==> config.mk <==
export PLATFORM = ihp-sg13g2
export DESIGN_NAME = dtl_arbiter_2to1
export DESIGN_NICKNAME = d
export VERILOG_FILES = /design/src/rtl/dtl_arbiter_2to1.sv
export SDC_FILE = /design/constraint.sdc
export NUM_CORES = 1
export LEC_CHECK = 0
export BUFFER_PORTS_ARGS = -buffer_cell sg13g2_buf_4
export CAP_MARGIN = 20
export CORE_MARGIN = 25
export CORE_UTILIZATION = 34
export CTS_BUF_LIST = sg13g2_buf_4 sg13g2_buf_8
export DETAILED_ROUTE_END_ITERATION = 10
export MAX_ROUTING_LAYER = Metal4
export PLACE_DENSITY_LB_ADDON = 0.12
export SETUP_SLACK_MARGIN = 0.2
export SLEW_MARGIN = 10
export SYNTH_ARGS = -nofsm -noshare
export SYNTH_HDL_FRONTEND = slang
export SYNTH_SLANG_ARGS = --single-unit
==> constraint.sdc <==
create_clock -name iClk -period 1.4 [get_ports iClk]
set_input_delay 0.14 -clock iClk [delete_from_list [all_inputs] [get_ports iClk]]
set_output_delay 0.14 -clock iClk [all_outputs]
set_load 0.005 [all_outputs]
==> src/rtl/dtl_arbiter_2to1.sv <==
// Two-master round-robin DTL arbiter onto one slave port.
// Grant is locked from command through the Last data beat.
module dtl_arbiter_2to1 #(
  parameter int INTERFACE_WIDTH       = 32,
  parameter int INTERFACE_ADDR_WIDTH  = 32,
  parameter int INTERFACE_BLOCK_WIDTH = 5,
  parameter int INTERFACE_NUM_ENABLES = INTERFACE_WIDTH / 8
) (
  input  logic                             iClk,
  input  logic                             iReset,
  input  logic                             iDTL_IN0_CommandValid,
  input  logic [INTERFACE_ADDR_WIDTH-1:0]  iDTL_IN0_Address,
  input  logic                             iDTL_IN0_CommandReadWrite,
  input  logic [INTERFACE_BLOCK_WIDTH-1:0] iDTL_IN0_BlockSize,
  output logic                             oDTL_IN0_CommandAccept,
  input  logic                             iDTL_IN0_WriteValid,
  input  logic                             iDTL_IN0_WriteLast,
  input  logic [INTERFACE_NUM_ENABLES-1:0] iDTL_IN0_WriteEnable,
  input  logic [INTERFACE_WIDTH-1:0]       iDTL_IN0_WriteData,
  output logic                             oDTL_IN0_WriteAccept,
  output logic                             oDTL_IN0_ReadValid,
  output logic                             oDTL_IN0_ReadLast,
  output logic [INTERFACE_WIDTH-1:0]       oDTL_IN0_ReadData,
  input  logic                             iDTL_IN0_ReadAccept,
  input  logic                             iDTL_IN1_CommandValid,
  input  logic [INTERFACE_ADDR_WIDTH-1:0]  iDTL_IN1_Address,
  input  logic                             iDTL_IN1_CommandReadWrite,
  input  logic [INTERFACE_BLOCK_WIDTH-1:0] iDTL_IN1_BlockSize,
  output logic                             oDTL_IN1_CommandAccept,
  input  logic                             iDTL_IN1_WriteValid,
  input  logic                             iDTL_IN1_WriteLast,
  input  logic [INTERFACE_NUM_ENABLES-1:0] iDTL_IN1_WriteEnable,
  input  logic [INTERFACE_WIDTH-1:0]       iDTL_IN1_WriteData,
  output logic                             oDTL_IN1_WriteAccept,
  output logic                             oDTL_IN1_ReadValid,
  output logic                             oDTL_IN1_ReadLast,
  output logic [INTERFACE_WIDTH-1:0]       oDTL_IN1_ReadData,
  input  logic                             iDTL_IN1_ReadAccept,
  output logic                             oDTL_OUT_CommandValid,
  output logic [INTERFACE_ADDR_WIDTH-1:0]  oDTL_OUT_Address,
  output logic                             oDTL_OUT_CommandReadWrite,
  output logic [INTERFACE_BLOCK_WIDTH-1:0] oDTL_OUT_BlockSize,
  input  logic                             iDTL_OUT_CommandAccept,
  output logic                             oDTL_OUT_WriteValid,
  output logic                             oDTL_OUT_WriteLast,
  output logic [INTERFACE_NUM_ENABLES-1:0] oDTL_OUT_WriteEnable,
  output logic [INTERFACE_WIDTH-1:0]       oDTL_OUT_WriteData,
  input  logic                             iDTL_OUT_WriteAccept,
  input  logic                             iDTL_OUT_ReadValid,
  input  logic                             iDTL_OUT_ReadLast,
  input  logic [INTERFACE_WIDTH-1:0]       iDTL_OUT_ReadData,
  output logic                             oDTL_OUT_ReadAccept,
  output logic [1:0]                       oGrant,
  output logic                             oBusy
);

  typedef enum logic [1:0] {IDLE, CMD, WRITE, READ} state_t;

  state_t     rState, nState;
  logic [1:0] rGrant, nGrant;
  logic       rPrio, nPrio;
  logic       sel;

  logic                             selCv, selRw;
  logic [INTERFACE_ADDR_WIDTH-1:0]  selAddr;
  logic [INTERFACE_BLOCK_WIDTH-1:0] selBs;
  logic                             selWv, selWl, selRa;
  logic [INTERFACE_NUM_ENABLES-1:0] selWe;
  logic [INTERFACE_WIDTH-1:0]       selWd;

  // Grant is one-hot, so bit 1 alone selects master 1.
  assign sel     = rGrant[1];
  assign selCv   = sel ? iDTL_IN1_CommandValid     : iDTL_IN0_CommandValid;
  assign selRw   = sel ? iDTL_IN1_CommandReadWrite : iDTL_IN0_CommandReadWrite;
  assign selAddr = sel ? iDTL_IN1_Address          : iDTL_IN0_Address;
  assign selBs   = sel ? iDTL_IN1_BlockSize        : iDTL_IN0_BlockSize;
  assign selWv   = sel ? iDTL_IN1_WriteValid       : iDTL_IN0_WriteValid;
  assign selWl   = sel ? iDTL_IN1_WriteLast        : iDTL_IN0_WriteLast;
  assign selWe   = sel ? iDTL_IN1_WriteEnable      : iDTL_IN0_WriteEnable;
  assign selWd   = sel ? iDTL_IN1_WriteData        : iDTL_IN0_WriteData;
  assign selRa   = sel ? iDTL_IN1_ReadAccept       : iDTL_IN0_ReadAccept;

  always_ff @(posedge iClk) begin
    if (iReset) begin
      rState <= IDLE;
      rGrant <= 2'b00;
      rPrio  <= 1'b0;
    end else begin
      rState <= nState;
      rGrant <= nGrant;
      rPrio  <= nPrio;
    end
  end

  always_comb begin
    nState = rState;
    nGrant = rGrant;
    nPrio  = rPrio;
    unique case (rState)
      IDLE: begin
        if (iDTL_IN0_CommandValid && iDTL_IN1_CommandValid) begin
          nGrant = rPrio ? 2'b10 : 2'b01;
          nState = CMD;
        end else if (iDTL_IN0_CommandValid) begin
          nGrant = 2'b01;
          nState = CMD;
        end else if (iDTL_IN1_CommandValid) begin
          nGrant = 2'b10;
          nState = CMD;
        end
      end
      CMD: begin
        // A master withdrawing its command forfeits without moving rPrio.
        if (!selCv) begin
          nState = IDLE;
          nGrant = 2'b00;
        end else if (iDTL_OUT_CommandAccept) begin
          nState = selRw ? READ : WRITE;
        end
      end
      WRITE: begin
        if (selWv && iDTL_OUT_WriteAccept && selWl) begin
          nState = IDLE;
          nGrant = 2'b00;
          nPrio  = ~sel;
        end
      end
      READ: begin
        if (iDTL_OUT_ReadValid && selRa && iDTL_OUT_ReadLast) begin
          nState = IDLE;
          nGrant = 2'b00;
          nPrio  = ~sel;
        end
      end
      default: begin
        nState = IDLE;
        nGrant = 2'b00;
      end
    endcase
  end

  always_comb begin
    oDTL_OUT_CommandValid     = 1'b0;
    oDTL_OUT_Address          = '0;
    oDTL_OUT_CommandReadWrite = 1'b0;
    oDTL_OUT_BlockSize        = '0;
    oDTL_OUT_WriteValid       = 1'b0;
    oDTL_OUT_WriteLast        = 1'b0;
    oDTL_OUT_WriteEnable      = '0;
    oDTL_OUT_WriteData        = '0;
    oDTL_OUT_ReadAccept       = 1'b0;
    oDTL_IN0_CommandAccept    = 1'b0;
    oDTL_IN1_CommandAccept    = 1'b0;
    oDTL_IN0_WriteAccept      = 1'b0;
    oDTL_IN1_WriteAccept      = 1'b0;
    oDTL_IN0_ReadValid        = 1'b0;
    oDTL_IN1_ReadValid        = 1'b0;
    oDTL_IN0_ReadLast         = 1'b0;
    oDTL_IN1_ReadLast         = 1'b0;
    oDTL_IN0_ReadData         = '0;
    oDTL_IN1_ReadData         = '0;
    unique case (rState)
      CMD: begin
        oDTL_OUT_CommandValid     = selCv;
        oDTL_OUT_Address          = selAddr;
        oDTL_OUT_CommandReadWrite = selRw;
        oDTL_OUT_BlockSize        = selBs;
        oDTL_IN0_CommandAccept    = rGrant[0] & iDTL_OUT_CommandAccept;
        oDTL_IN1_CommandAccept    = rGrant[1] & iDTL_OUT_CommandAccept;
      end
      WRITE: begin
        oDTL_OUT_WriteValid  = selWv;
        oDTL_OUT_WriteLast   = selWl;
        oDTL_OUT_WriteEnable = selWe;
        oDTL_OUT_WriteData   = selWd;
        oDTL_IN0_WriteAccept = rGrant[0] & iDTL_OUT_WriteAccept;
        oDTL_IN1_WriteAccept = rGrant[1] & iDTL_OUT_WriteAccept;
      end
      READ: begin
        oDTL_OUT_ReadAccept = selRa;
        oDTL_IN0_ReadValid  = rGrant[0] & iDTL_OUT_ReadValid;
        oDTL_IN1_ReadValid  = rGrant[1] & iDTL_OUT_ReadValid;
        oDTL_IN0_ReadLast   = rGrant[0] & iDTL_OUT_ReadLast;
        oDTL_IN1_ReadLast   = rGrant[1] & iDTL_OUT_ReadLast;
        oDTL_IN0_ReadData   = rGrant[0] ? iDTL_OUT_ReadData : '0;
        oDTL_IN1_ReadData   = rGrant[1] ? iDTL_OUT_ReadData : '0;
      end
      default: begin
      end
    endcase
  end

  assign oGrant = rGrant;
  assign oBusy  = (rState != IDLE);

endmodule

==> ihp-sg13g2_excerpts/config.mk <==
# From ihp-sg13g2/config.mk (excerpt)
# A value set with ?= is a default, which the design's own settings replace.
export DONT_USE_CELLS += \
sg13g2_lgcp_1 \
sg13g2_sighold \
sg13g2_slgcp_1 \
sg13g2_dfrbp_2
export CORE_MARGIN ?= 17.5
export PLACE_DENSITY ?= 0.65
export MIN_ROUTING_LAYER    ?= Metal2
export MAX_ROUTING_LAYER    ?= Metal5
==> ihp-sg13g2_excerpts/tech.lef <==
# From ihp-sg13g2/lef/sg13g2_tech.lef (excerpt)
LAYER Metal1
  TYPE ROUTING ;
  DIRECTION HORIZONTAL ;
  PITCH 0.42 ;
  WIDTH 0.16 ;
END Metal1
LAYER Metal2
  TYPE ROUTING ;
  DIRECTION VERTICAL ;
  PITCH 0.48 ;
  WIDTH 0.20 ;
END Metal2
LAYER Metal3
  TYPE ROUTING ;
  DIRECTION HORIZONTAL ;
  PITCH 0.42 ;
  WIDTH 0.20 ;
END Metal3
LAYER Metal4
  TYPE ROUTING ;
  DIRECTION VERTICAL ;
  PITCH 0.48 ;
  WIDTH 0.20 ;
END Metal4
LAYER Metal5
  TYPE ROUTING ;
  DIRECTION HORIZONTAL ;
  PITCH 0.42 ;
  WIDTH 0.20 ;
END Metal5
# From ihp-sg13g2/lef/sg13g2_stdcell.lef (excerpt)
SITE CoreSite
  CLASS CORE ;
  SIZE 0.48 BY 3.78 ;
END CoreSite
==> ihp-sg13g2_excerpts/setRC.tcl <==
# From ihp-sg13g2/setRC.tcl (excerpt)
# kohm/um and pF/um, for estimates until the routed wires are extracted.
set_layer_rc -layer Metal2 -resistance 2.53519E-03 -capacitance 1.69121E-04
set_layer_rc -layer Metal3 -resistance 1.54329E-03 -capacitance 1.82832E-04
set_layer_rc -layer Metal4 -resistance 6.31424E-04 -capacitance 1.66454E-04
set_layer_rc -layer Metal5 -resistance 6.84051E-04 -capacitance 8.57431E-05
set_wire_rc -signal -resistance 2.07259E-03 -capacitance 1.73072E-04
set_wire_rc -clock -resistance 2.48603E-03 -capacitance 1.44812E-04
==> ihp-sg13g2_excerpts/cells.lib <==
/* Parts of the Liberty data used for synthesis and timing (excerpt, values as in the source).
   Cells: for some kinds of gate, the type with the most total area after synthesis of the first
   run. It also covers part of the worst setup path after layout of the first run. Some of that
   path's arcs have their delay table, in full. Other cells, attributes and tables are omitted. */
/* ihp-sg13g2/lib/sg13g2_stdcell_typ_1p20V_25C.lib */
library (sg13g2_stdcell_typ_1p20V_25C) {
  delay_model : table_lookup;
  capacitive_load_unit (1,pf);
  leakage_power_unit : "1pW";
  time_unit : "1ns";
  voltage_unit : "1V";
  input_threshold_pct_fall : 50;
  input_threshold_pct_rise : 50;
  nom_temperature : 25;
  nom_voltage : 1.2;
  output_threshold_pct_fall : 50;
  output_threshold_pct_rise : 50;
  slew_lower_threshold_pct_fall : 20;
  slew_lower_threshold_pct_rise : 20;
  slew_upper_threshold_pct_fall : 80;
  slew_upper_threshold_pct_rise : 80;
  operating_conditions (sg13g2_stdcell_typ_1p20V_25C) {
    process : 1;
    temperature : 25;
    voltage : 1.2;
  }
  lu_table_template (TIMING_DELAY_7x7ds1) {
    variable_1 : input_net_transition;
    variable_2 : total_output_net_capacitance;
  }
  cell (sg13g2_a21oi_1) {
    area : 9.072;
    cell_leakage_power : 114.477;
    pin (Y) {
      direction : "output";
      function : "!((A1*A2)+B1)";
    }
    pin (A1) {
      direction : "input";
      capacitance : 0.00301392;
    }
    pin (A2) {
      direction : "input";
      capacitance : 0.00304949;
    }
    pin (B1) {
      direction : "input";
      capacitance : 0.00287829;
    }
  }
  cell (sg13g2_and2_1) {
    area : 9.072;
    cell_leakage_power : 137.61;
    pin (X) {
      direction : "output";
      function : "(A*B)";
    }
    pin (A) {
      direction : "input";
      capacitance : 0.00254256;
    }
    pin (B) {
      direction : "input";
      capacitance : 0.00253612;
    }
  }
  cell (sg13g2_and3_2) {
    area : 12.7008;
    pin (X) {
      direction : "output";
      function : "(A*B*C)";
      timing () {
        related_pin : "C";
        timing_sense : positive_unate;
        timing_type : combinational;
        cell_rise (TIMING_DELAY_7x7ds1) {
          index_1 ("0.0186, 0.0966, 0.174, 0.3294, 0.6408, 1.263, 2.5074");
          index_2 ("0.001, 0.0468, 0.078, 0.1296, 0.216, 0.36, 0.6");
          values ( \
            "0.125011, 0.213921, 0.259106, 0.331764, 0.452431, 0.652379, 0.985949", \
            "0.155033, 0.24422, 0.289768, 0.362592, 0.483089, 0.683346, 1.01735", \
            "0.177916, 0.268346, 0.313975, 0.386821, 0.507461, 0.707623, 1.04194", \
            "0.214039, 0.307874, 0.353932, 0.426961, 0.547623, 0.747927, 1.08125", \
            "0.269278, 0.368721, 0.416187, 0.488563, 0.609242, 0.809538, 1.14272", \
            "0.345158, 0.458917, 0.507058, 0.581662, 0.701029, 0.901316, 1.23455", \
            "0.446099, 0.582405, 0.6359, 0.712721, 0.834024, 1.0353, 1.36764" \
          );
        }
      }
    }
    pin (A) {
      direction : "input";
      capacitance : 0.00255446;
    }
    pin (B) {
      direction : "input";
      capacitance : 0.00252396;
    }
    pin (C) {
      direction : "input";
      capacitance : 0.00252784;
    }
  }
  cell (sg13g2_buf_4) {
    area : 14.5152;
    pin (X) {
      direction : "output";
      function : "A";
      timing () {
        related_pin : "A";
        timing_sense : positive_unate;
        timing_type : combinational;
        cell_rise (TIMING_DELAY_7x7ds1) {
          index_1 ("0.0186, 0.0966, 0.174, 0.3294, 0.6408, 1.263, 2.5074");
          index_2 ("0.001, 0.0936, 0.156, 0.2592, 0.432, 0.72, 1.2");
          values ( \
            "0.0708627, 0.146472, 0.190494, 0.262318, 0.382614, 0.582578, 0.915767", \
            "0.112562, 0.189354, 0.233147, 0.305124, 0.425221, 0.625319, 0.958699", \
            "0.142069, 0.221334, 0.264958, 0.336668, 0.456993, 0.657009, 0.989728", \
            "0.186016, 0.270647, 0.313167, 0.384914, 0.504516, 0.704125, 1.03711", \
            "0.250398, 0.343617, 0.387176, 0.458528, 0.576566, 0.774763, 1.10751", \
            "0.343592, 0.452729, 0.497676, 0.567669, 0.685707, 0.882699, 1.21466", \
            "0.476174, 0.609273, 0.659483, 0.731131, 0.84833, 1.04444, 1.3752" \
          );
        }
      }
    }
    pin (A) {
      direction : "input";
      capacitance : 0.00370215;
    }
  }
  cell (sg13g2_dfrbpq_2) {
    area : 50.8032;
    pin (Q) {
      direction : "output";
      function : "IQ";
      timing () {
        related_pin : "CLK";
        timing_sense : non_unate;
        timing_type : rising_edge;
        cell_rise (TIMING_DELAY_7x7ds1) {
          index_1 ("0.0186, 0.0966, 0.174, 0.3294, 0.6408, 1.263, 2.5074");
          index_2 ("0.001, 0.0468, 0.078, 0.1296, 0.216, 0.36, 0.6");
          values ( \
            "0.167479, 0.239245, 0.282804, 0.354412, 0.474129, 0.673521, 1.006", \
            "0.205028, 0.276785, 0.320311, 0.392013, 0.511729, 0.711206, 1.04357", \
            "0.230715, 0.302456, 0.345941, 0.417511, 0.537241, 0.736556, 1.0695", \
            "0.269105, 0.340814, 0.384362, 0.455974, 0.575667, 0.774967, 1.10725", \
            "0.3243, 0.396061, 0.439583, 0.511148, 0.630938, 0.830225, 1.16242", \
            "0.400433, 0.47233, 0.515871, 0.587529, 0.707205, 0.906748, 1.23883", \
            "0.502744, 0.575123, 0.618683, 0.690349, 0.810033, 1.00941, 1.34157" \
          );
        }
      }
    }
    pin (CLK) {
      direction : "input";
      capacitance : 0.00277906;
    }
    pin (D) {
      direction : "input";
      capacitance : 0.00142328;
    }
    pin (RESET_B) {
      direction : "input";
      capacitance : 0.00513072;
    }
    ff (IQ,IQN) {
      clear : "RESET_B'";
      clocked_on : "CLK";
      next_state : "D";
    }
  }
  cell (sg13g2_nand2b_1) {
    area : 9.072;
    cell_leakage_power : 128.618;
    pin (Y) {
      direction : "output";
      function : "!(!A_N*B)";
    }
    pin (A_N) {
      direction : "input";
      capacitance : 0.00224218;
    }
    pin (B) {
      direction : "input";
      capacitance : 0.00302537;
    }
  }
}
# Use of the excerpt's cells after synthesis of the first run
# cell_type n area_um2
set synth_cell_usage {}
lappend synth_cell_usage {a21oi_1 82 743.9}
lappend synth_cell_usage {nand2b_1 78 707.6}
lappend synth_cell_usage {and2_1 72 653.2}
lappend synth_cell_usage {{other types (20)} 158 1531.4}
lappend synth_cell_usage {total 390 3636.1}

# Worst setup path after layout of the first run, arc by arc
# With extracted wires. A load is pins plus wire; the timer also models wire resistance, so a delay can differ from the table's value at that load.
dict set report layout_launch {
  path_kind {flip-flop to output port}
  launch_clock_arrival_ns 0.1678
}
# cell_type pins edges wire_delay_in_ns input_slew_ns fanout load_pF arc_delay_ns
set layout_path_arcs {}
lappend layout_path_arcs {dfrbpq_2 {CLK -> Q} {rise -> rise} 0.0000 0.0349 6 0.0318 0.2234}
lappend layout_path_arcs {buf_8 {A -> X} {rise -> rise} 0.0003 0.0753 5 0.0247 0.0926}
lappend layout_path_arcs {and3_2 {C -> X} {rise -> rise} 0.0004 0.0278 8 0.0573 0.2322}
lappend layout_path_arcs {buf_2 {A -> X} {rise -> rise} 0.0011 0.1346 4 0.0190 0.1337}
lappend layout_path_arcs {and2_1 {B -> X} {rise -> rise} 0.0002 0.0521 1 0.0105 0.1135}
lappend layout_path_arcs {buf_4 {A -> X} {rise -> rise} 0.0002 0.0543 1 0.0201 0.1056}
dict set report layout_capture {
  t_arrival_ns 1.0712
  t_required_ns 1.2600
  path_slack_ns 0.1888
}

==> flow_summary_export.csv, run 1 <==
group,metric,value,unit
synth,synth_area_leaders,"a21oi_1, nand2b_1, and2_1",
global_routing,grt_overflow_total,0,
setup_path,cp.required,1.26,ns
power,total_power,1.545,mW
layout,antenna_cells,0,
flow_run,cap_violations,0,
global_routing,grt_pass1_wl,36.45,mm
clock_network,h-tree-depth,1,
synth,synth_top_area_frac,0.2046,
global_routing,grt_max_degree,9,
power,p_switching,529.9,uW
synth,synth_compound_area_frac,0.2151,
floorplanning,die_h,153.4,um
floorplanning,core-area,10100,um^2
synth,synth_top_area_cell,"a21oi_1",
floorplanning,start_util,0.3602,
drt,wl_per_cell,35.50,um
clock_network,cts_buffer_depth,2,
setup_path,worstSetupPathType,"flip-flop to output pin",
placement,port_buffers,346,
synth,synth_cell_types,23,
floorplanning,die_width,153.4,um
placement,place_area,8784,um^2
power,power_density,167.6,nW/um^2
drt,drt_wl_total,27.41,mm
sta,fmax,825.6,MHz
floorplanning,ios,347,
global_routing,antenna_found_initial,0,
drt,drcViolationCount,0,
floorplanning,rows,26,
power,ir_worst_vdd,2.763,mV
power,switching_share,0.3429,
clock_network,insertion_delay,0.17,ns
drt,dr.pass1.iters,4,
power,internal_power,1.015,mW
power,seq_power_share,0.150,
sta,max-slew-margin-rel,0.8992,
layout,drive_gt1_frac,0.5272,
setup_path,start_kind,"flip-flop",
sta,fin_skew,0.003459,ns
setup_path,critPathCaptureType,"output pin",
status,status,"finished, final reports clean",
clock_network,cts_tree,"built",
synth,synth_comb_area_leader,"simple AND/OR/NAND/NOR gates",
clock_network,cts_buffers,3,
sta,post-route-period-util,0.8651,
placement,place_hpwl,24.12,mm
drt,vias,4269,
sta,finalMaxSlewViolations,0,
clock_network,clk_pin_slew,0.03,ns
global_routing,grtUsageTotal,0.2030,
sta,period_needed,1.211,ns
sta,setup_tns,0,ns
sta,tightest_slew,0.2528,ns
power,p_clk_frac,0.085,
sta,rsz0062_at_grt,"true",
clock_network,clock_sinks,5,
synth,yosys.area_share.simple,0.6098,
synth,netlist_instances,390,
power,p_leak,192.4,nW
synth,synth-seq-area-share,0.06737,
placement,gp_congestion,0.8698,
synth,yosys_warnings,1,
setup_path,worstPathMaxFanout,8,
drt,drt_iter0_drc,459,
hold_path,hp-class,"input port to flip-flop",
synth,synthMuxAreaShare,0.01497,
floorplanning,die_area,23540,um^2
clock_network,cts_root_buf,"buf_4",
layout,final_area,9219,um^2
global_routing,grt_pass1_vias,4029,
drt,viasPerCell,5.530,
setup_path,cp.arrival,1.07,ns
drt,detail-route-antenna-nets,0,
synth,ys_ff_latch,5,
sta,hold_viol_final,0,
power,combPwrFrac,0.765,
sta,drv_fanout,0,
sta,finalSetupViolCount,0,
layout,syn2layout_area_growth,153.5,%
synth,synth_area,3636,um^2
setup_path,ff2ff_setup_slack,0.28,ns
floorplanning,nWellTaps,0,
layout,final_nets,967,
synth,syn-mean-instance-area,9.323,um^2
synth,synth_xor_area_frac,0,
==> cells by family after synthesis <==
kind of cell | count (synthesis)
other | 1
and+or+nand+nor | 256
AOI/OAI and AO/OA | 85
muxes | 3
buffers and inverters | 40
DFF | 5
==> final cells by class <==
| cell class | count | area [um^2] |
|---|---|---|
| Fill cell | 304 | 876.4 |
| Multi-Input combinational cell | 344 | 3101 |
| Clock buffer | 3 | 43.55 |
| Timing Repair Buffer | 409 | 5755 |
| Inverter | 5 | 27.22 |
| Clock inverter | 1 | 5.443 |
| Sequential cell | 5 | 250.4 |
| Tie cell | 5 | 36.29 |
==> worst max-delay path: stages, from the launching register on <==
cell      delay, ns
dfrbpq_2       0.22
buf_8          0.09
and3_2         0.23
buf_2          0.13
and2_1         0.11
buf_4          0.11
==> layer usage <==
| metal | share of wire | global-route usage | wire length, um |
|---|---|---|---|
| Metal2 | 0.51 | 0.3618 | 13980 |
| Metal3 | 0.43 | 0.2229 | 11870 |
| Metal4 | 0.057 | 0.01822 | 1554 |
| Metal5 | 0 | - | 0 |
==> through the flow <==
step	std cells	worst slack [ns]	hold WS [ns]	utilization
global route	772	0.1503	0.1509	0.9132
CTS	768	0.1823	0.1405	0.8855
finish	772	0.1888	0.1439	0.9132
global placement	760	0.2450	0.3162	0.8701
detailed placement	760	0.1721	0.3148	0.8701
floorplan	394	0.4332	0.1987	-
==> synth_stat cells <==
cell      instances
dfrbpq_1          5
nand2b_2          1
or3_1             1
or2_1             2
buf_2            18
a21oi_1          82
nor3_1            2
inv_1             5
nor2_1            8
mux2_1            3
a221oi_1          2
buf_8             1
nor4_2            1
nor4_1            2
o21ai_1           1
tiehi             1
nor2b_1           4
nor2b_2           1
and3_1            6
buf_1            16
and2_1           72
nand2_1          78
nand2b_1         78
==> flip-flops by register name, summed over array words and instances (netlist names) <==
| register | cells |
|---|---|
| rPrio | 1 |
| oGrant | 2 |
| rState | 2 |
==> power groups by stage <==
stage	Combinational [mW]	Sequential, mW	Clock, mW
finish	1.18	0.232	0.131
global route	1.26	0.234	0.142
CTS	1.09	0.228	0.130
detailed placement	1.06	0.228	0
global placement	1.02	0.228	0
floorplan	0.409	0.222	0
==> placed cells by master (no fill, tap or decap), drive strengths merged <==
cell    netlist  layout
nor3          2       2
inv           5       6
dfrbpq        5       5
nand2b       79      79
mux2          3       3
tiehi         1       5
a221oi        2       2
nor2b         5       5
nor2          8       8
and3          6       6
and2         72      72
buf          35     412
or3           1       1
or2           2       2
a21oi        82      82
nand2        78      78
o21ai         1       1
nor4          3       3
==> final timing paths <==
kind	start	end	cells after the start
max	rState[1]	oDTL_IN0_ReadData[23]	5
min	iReset	rState[1]	2
max reg2reg	oGrant[1]	oGrant[1]	5
min reg2reg	oGrant[0]	oGrant[0]	2
==> what timing repair did <==
action	in CTS	in global routing
setup buffers	4	4
hold buffers	0	0
gates resized for setup	39	44
pin swaps	2	2
endpoints found under the setup margin	129	129
Power figures use the tool's default switching activity.
==> inputs of run 2 (changes only) <==
- PLACE_DENSITY: default -> 0.88
- PLACE_DENSITY_LB_ADDON: 0.12 -> default
- SLEW_MARGIN: 10 -> default
==> run 2 against run 1 <==
Non-clock buffer count fell by 4. Global-route usage fell by 0.83 points. Via count fell by 0.54%. Routed wire length fell by 0.51%. Worst setup slack got worse by 0.0092 ns. Final cell count down 0.52%. Sequential cell count unchanged. Worst hold slack got worse by 0.0076 ns. Die area did not move. Combinational power hardly changed. Design area shrank 1.2%. Critical path type unchanged. Largest power group unchanged. Highest routed layer unchanged.
==> flow_summary_export.csv, run 2 (synthesis gave the netlist of run 1 again) <==
group,metric,value,unit
power,seq_power_share,0.149,
sta,tightest_slew,0.2397,ns
setup_path,cp.arrival,1.08,ns
floorplanning,start_util,0.3602,
setup_path,crit_top_cell,"buf_8",
drt,wl_per_cell,35.50,um
setup_path,worstPathMaxFanout,7,
setup_path,cp_num_buf_inv,4,
floorplanning,nWellTaps,0,
layout,final_nets,963,
global_routing,antenna_found_initial,0,
power,ir_worst_vdd,2.229,mV
setup_path,crit_slowest_cell,"dfrbpq_2",
setup_path,path_depth,6,
layout,syn2layout_area_growth,150.4,%
floorplanning,ios,347,
drt,dr.pass1.iters,4,
sta,post-route-period-util,0.8717,
sta,finalSetupViolCount,0,
clock_network,clk_pin_slew,0.04,ns
placement,dp_cells,759,
sta,max-slew-margin-rel,0.9044,
floorplanning,die_width,153.4,um
drt,vias,4246,
sta,finalMaxSlewViolations,0,
clock_network,insertion_delay,0.16,ns
sta,hold_viol_final,0,
floorplanning,core-area,10100,um^2
setup_path,start_kind,"flip-flop",
global_routing,grt_max_degree,9,
sta,worst_slack,0.1796,ns
global_routing,grtUsageTotal,0.1947,
power,p_clk_frac,0.083,
setup_path,cpPeakStageDelay,0.23,ns
power,power_density,169.5,nW/um^2
layout,fin_cells,768,
floorplanning,die_area,23540,um^2
clock_network,clock_sinks,5,
drt,drt_iter0_drc,297,
setup_path,worstSetupPathType,"flip-flop to output pin",
power,total_power,1.543,mW
clock_network,cts_buffer_depth,2,
drt,drcViolationCount,0,
placement,place_hpwl,23.72,mm
global_routing,grt_pass1_wl,35.01,mm
drt,drt_wl_total,27.27,mm
global_routing,grt_pass1_vias,3942,
setup_path,cp.required,1.26,ns
clock_network,h-tree-depth,1,
placement,dp_worst_setup_slack,0.2177,ns
power,combPwrFrac,0.768,
sta,fmax,819.4,MHz
power,p_switching,527.4,uW
layout,layout_common_cells,"buf_4, nand2_1, nand2b_1",
placement,port_buffers,346,
setup_path,r2r_cells,5,
clock_network,cts_root_buf,"buf_4",
flow_run,cap_violations,0,
hold_path,hp-class,"input port to flip-flop",
setup_path,path_cells,"buf_8 -> buf_1 -> buf_8 -> nand2b_1 -> a21oi_1 -> buf_4",
setup_path,critPathCaptureType,"output pin",
clock_network,cts_tree,"built",
sta,drv_fanout,0,
sta,rsz0062_at_grt,"true",
layout,nFillCells,331,
floorplanning,rows,26,
sta,period_needed,1.220,ns
sta,fin_skew,0.007137,ns
drt,viasPerCell,5.529,
placement,gp_congestion,0.8648,
hold_path,min_path_cells,2,
layout,final_common_cell,"buf_4",
clock_network,cts_buffers,3,
power,internal_power,1.016,mW
status,status,"finished, final reports clean",
power,p_leak,193.6,nW
global_routing,grt_overflow_total,0,
setup_path,ff2ff_setup_slack,0.20,ns
floorplanning,die_h,153.4,um
sta,setup_tns,0,ns
power,switching_share,0.3417,
clock_network,hold_buffers,0,
drt,detail-route-antenna-nets,0,
setup_path,cpLargestDelayFamily,"buffers and inverters",
layout,drive_gt1_frac,0.5169,
layout,antenna_cells,0,
run 2: changes by cell type in the layout (fill, tap and decap cells not counted):
cell / delta
buf_8: -3
buf_4: -2
a21oi_2: -3
and3_1: +1
and3_2: -1
nand2_2: -1
buf_1: +1
a21oi_1: +3
nand2_1: +1
run 2: stage by stage:
stage | hold slack, ns | cell area, um^2 | util
after floorplan | 0.1987 | 3665 | -
after global placement | 0.3068 | 8805 | 0.8722
after detailed placement | 0.3102 | 8805 | 0.8722
after CTS | 0.1354 | 8914 | 0.8830
after global routing | 0.1321 | 9106 | 0.9020
final | 0.1363 | 9106 | 0.9020
run 2: final timing paths:
path	start	endpoint
setup / recovery	oGrant[1]	oDTL_OUT_WriteData[27]
hold / removal	iReset	rState[1]
setup reg to reg	oGrant[1]	oGrant[1]
hold reg to reg	oGrant[0]	oGrant[0]
run 2: routing by layer:
layer   vias to the layer above  GRT usage  routed length [um]
Metal5                        -          -                   0
Metal4                        0   0.007095                2146
Metal3                      244     0.2074               11050
Metal2                     1997     0.3659               14080
Metal1                     2005          -                   -
run 2: repair_timing:
action | in CTS | in global routing
endpoints found under the setup margin | 89 | 101
pin swaps | 1 | 3
cloned | 0 | 0
resized for setup | 19 | 37
setup buffers | 2 | 3
run 2: power by group through the flow:
stage | Clock [mW] | Sequential (mW) | Combinational [mW]
CTS | 0.123 | 0.227 | 1.09
floorplan | 0 | 0.222 | 0.409
global route | 0.138 | 0.232 | 1.26
detailed placement | 0 | 0.227 | 1.07
global placement | 0 | 0.226 | 1.04
finish | 0.127 | 0.230 | 1.19
run 2: area by class of cell:
class,count,area [um^2],share of cell area
timing repair buffer,405,5663,0.6218
inverter,5,27.22,0.002989
multi-input combinational,344,3081,0.3383
tie,5,36.29,0.003985
clock buffer,3,43.55,0.004782
clock inverter,1,5.443,0.0005977
sequential,5,250.4,0.02750
run 2: worst register-to-register path, stage delays in order, from the launching register on:
cell and delay [ns]:
dfrbpq_2 0.24, buf_4 0.14, and2_1 0.13, a221oi_1 0.14, nor4_2 0.19, mux2_1 0.23
==> inputs of run 3 (changes only) <==
- ABC_AREA: default -> 1
- CORE_UTILIZATION: 34 -> 33
- PLACE_DENSITY: 0.88 -> 0.87
==> run 3 against run 2 <==
Fmax shrank 1.3%. Combinational power grew to 2.9 times the previous value. Count of clock-buffer cells in the layout is the same. Sequential share of layout area is essentially flat. Register-to-register slack lost 0.02 ns. Design area grew 0.58%. Critical path type unchanged. Worst hold slack gained 0.095 ns. First-iteration DRC count grew 65%. Critical path depth grew 1.
==> flow_summary_export.csv, run 3 <==
group,metric,value,unit
status,status,"finished, final reports clean",
synth,synth_area,3502,um^2
drt,drt_iter0_drc,491,
placement,place_area,8749,um^2
placement,port_buffers,346,
flow_run,cap_violations,0,
placement,dp_cells,804,
setup_path,worstPathMaxFanout,4,
sta,hold_viol_final,0,
sta,hold_ws,0.2314,ns
layout,final_nets,1018,
synth,synth-seq-area-share,0.06995,
synth,synth_top_area_cell,"a21oi_1",
synth,yosys-top-cells-count,"inv_1, a21oi_1, nor2_1, o21ai_1, nand2_1",
clock_network,insertion_delay,0.16,ns
clock_network,cts_root_buf,"buf_4",
layout,syn2layout_area_growth,161.6,%
drt,drcViolationCount,0,
sta,finalSetupViolCount,0,
synth,synth_top_area_frac,0.2073,
power,p_leak,190.5,nW
power,total_power,3.909,mW
synth,synth_area_leaders,"a21oi_1, o21ai_1, inv_1",
drt,dr.pass1.iters,5,
clock_network,h-tree-depth,1,
sta,post-route-period-util,0.8829,
placement,dp_worst_setup_slack,0.1814,ns
drt,metal4_length,2.608,mm
synth,yosys_warnings,1,
sta,period_needed,1.236,ns
placement,gp_congestion,0.8546,
layout,layout_common_cells,"buf_4, inv_1, a21oi_1",
hold_path,hp-class,"input port to flip-flop",
layout,drive_gt1_frac,0.5055,
setup_path,worstSetupPathType,"flip-flop to output pin",
drt,metal2_length,13.38,mm
floorplanning,die_h,153.0,um
global_routing,antenna_found_initial,0,
drt,wl_metal3,11.38,mm
drt,drt_wl_total,27.36,mm
clock_network,cts_tree,"built",
floorplanning,die_area,23410,um^2
drt,routed.top_layer,"Metal4",
global_routing,grt_max_degree,9,
clock_network,cts_buffer_depth,2,
setup_path,critPathCaptureType,"output pin",
clock_network,cts_buffers,3,
layout,fin_cells,823,
placement,place_hpwl,24.26,mm
synth,netlist_instances,431,
synth,syn-mean-instance-area,8.125,um^2
sta,tightest_slew,0.1735,ns
clock_network,clock_sinks,5,
power,power_density,426.8,nW/um^2
drt,detail-route-antenna-nets,0,
synth,synth_ff_type,"dfrbpq_1",
sta,worst_slack,0.1640,ns
sta,rsz0062_at_grt,"true",
sta,drv_fanout,0,
sta,finalMaxSlewViolations,0,
sta,max-slew-margin-rel,0.9308,
synth,yosysMostFrequentCell,"inv_1",
global_routing,grt_pass1_vias,3958,
drt,vias,4476,
drt,wl_per_cell,33.25,um
sta,fin_skew,0.002077,ns
power,ir_worst_vdd,10.20,mV
setup_path,cp.required,1.26,ns
layout,final_common_cell,"buf_4",
drt,viasPerCell,5.439,
floorplanning,core-area,10050,um^2
floorplanning,start_util,0.3485,
floorplanning,die_width,153.0,um
synth,synth_cell_types,19,
floorplanning,nWellTaps,0,
layout,final_util,0.9115,
clock_network,clk_pin_slew,0.04,ns
floorplanning,ios,347,
synth,ys_ff_latch,5,
global_routing,grt_pass1_wl,35.58,mm
layout,antenna_cells,0,
layout,final_area,9159,um^2
sta,fmax,809.1,MHz
global_routing,grtUsageTotal,0.1991,
setup_path,cp.arrival,1.10,ns
floorplanning,rows,26,
setup_path,start_kind,"flip-flop",
layout,nFillCells,312,
clock_network,hold_buffers,0,
sta,setup_tns,0,ns
global_routing,grt_overflow_total,0,
-- run 3: cell types whose count changed after synthesis, moves of 4 or more --
cell | before | now
and2_1 | 72 | 0
and3_1 | 6 | 0
buf_1 | 16 | 24
buf_2 | 18 | 5
inv_1 | 5 | 117
nand2_1 | 78 | 26
nand2_2 | 0 | 4
nand2b_1 | 78 | 3
nand3_1 | 0 | 6
nor2_1 | 8 | 73
o21ai_1 | 1 | 73
-- run 3: area by class of cell --
cell class	count	area, um^2	share of cell area
repair buffers	414	5734	0.6260
multi-input cells	276	2424	0.2647
inverters	119	665.9	0.07270
flip-flops and latches	5	250.4	0.02734
clock buffers	3	43.55	0.004754
tie cells	5	36.29	0.003962
clock inverters	1	5.443	0.0005943
-- run 3: final timing paths --
kind	from	endpoint	slack, ns	cells past startpoint
worst max-delay path	rState[1]	oDTL_IN1_WriteAccept	0.16	7
worst max register to register	oGrant[1]	rState[0]	0.18	9
worst min-delay path	iReset	oGrant[1]	0.23	4
worst min register to register	rState[1]	rState[1]	0.36	2
-- run 3: cell families after synthesis --
kind of cell           synth area share
other                          0.002073
buffers and inverters            0.2565
flip-flops                      0.06995
AO/OA/AOI/OAI                    0.4088
AND/OR/NAND/NOR                  0.2627
-- run 3: report_power, final --
part	internal, mW	switching, mW	total, mW
registers	0.291	0.0452	0.336
clock network	0.0804	0.0489	0.129
logic	1.73	1.71	3.44
-- run 3: routing by layer --
layer,vias to the layer above,track usage
Metal3,315,0.2119
Metal1,2102,-
Metal2,2059,0.3696
Metal4,0,0.01193
Metal5,-,-
-- run 3: timing repair --
action / 4_1_cts / 5_1_grt
hold endpoints to repair: 0 / 0
pin swaps: 1 / 2
resized for setup: 24 / 39
gates cloned: 0 / 0
setup buffers: 4 / 11
setup endpoints to repair: 125 / 112
-- run 3: worst max-delay path, cell delays in order (launching register included) --
cell and delay [ns]:
dfrbpq_2 0.20, inv_2 0.05, nor2_2 0.11, buf_1 0.10, buf_1 0.09, inv_1 0.09, nor3_1 0.15, buf_4 0.15
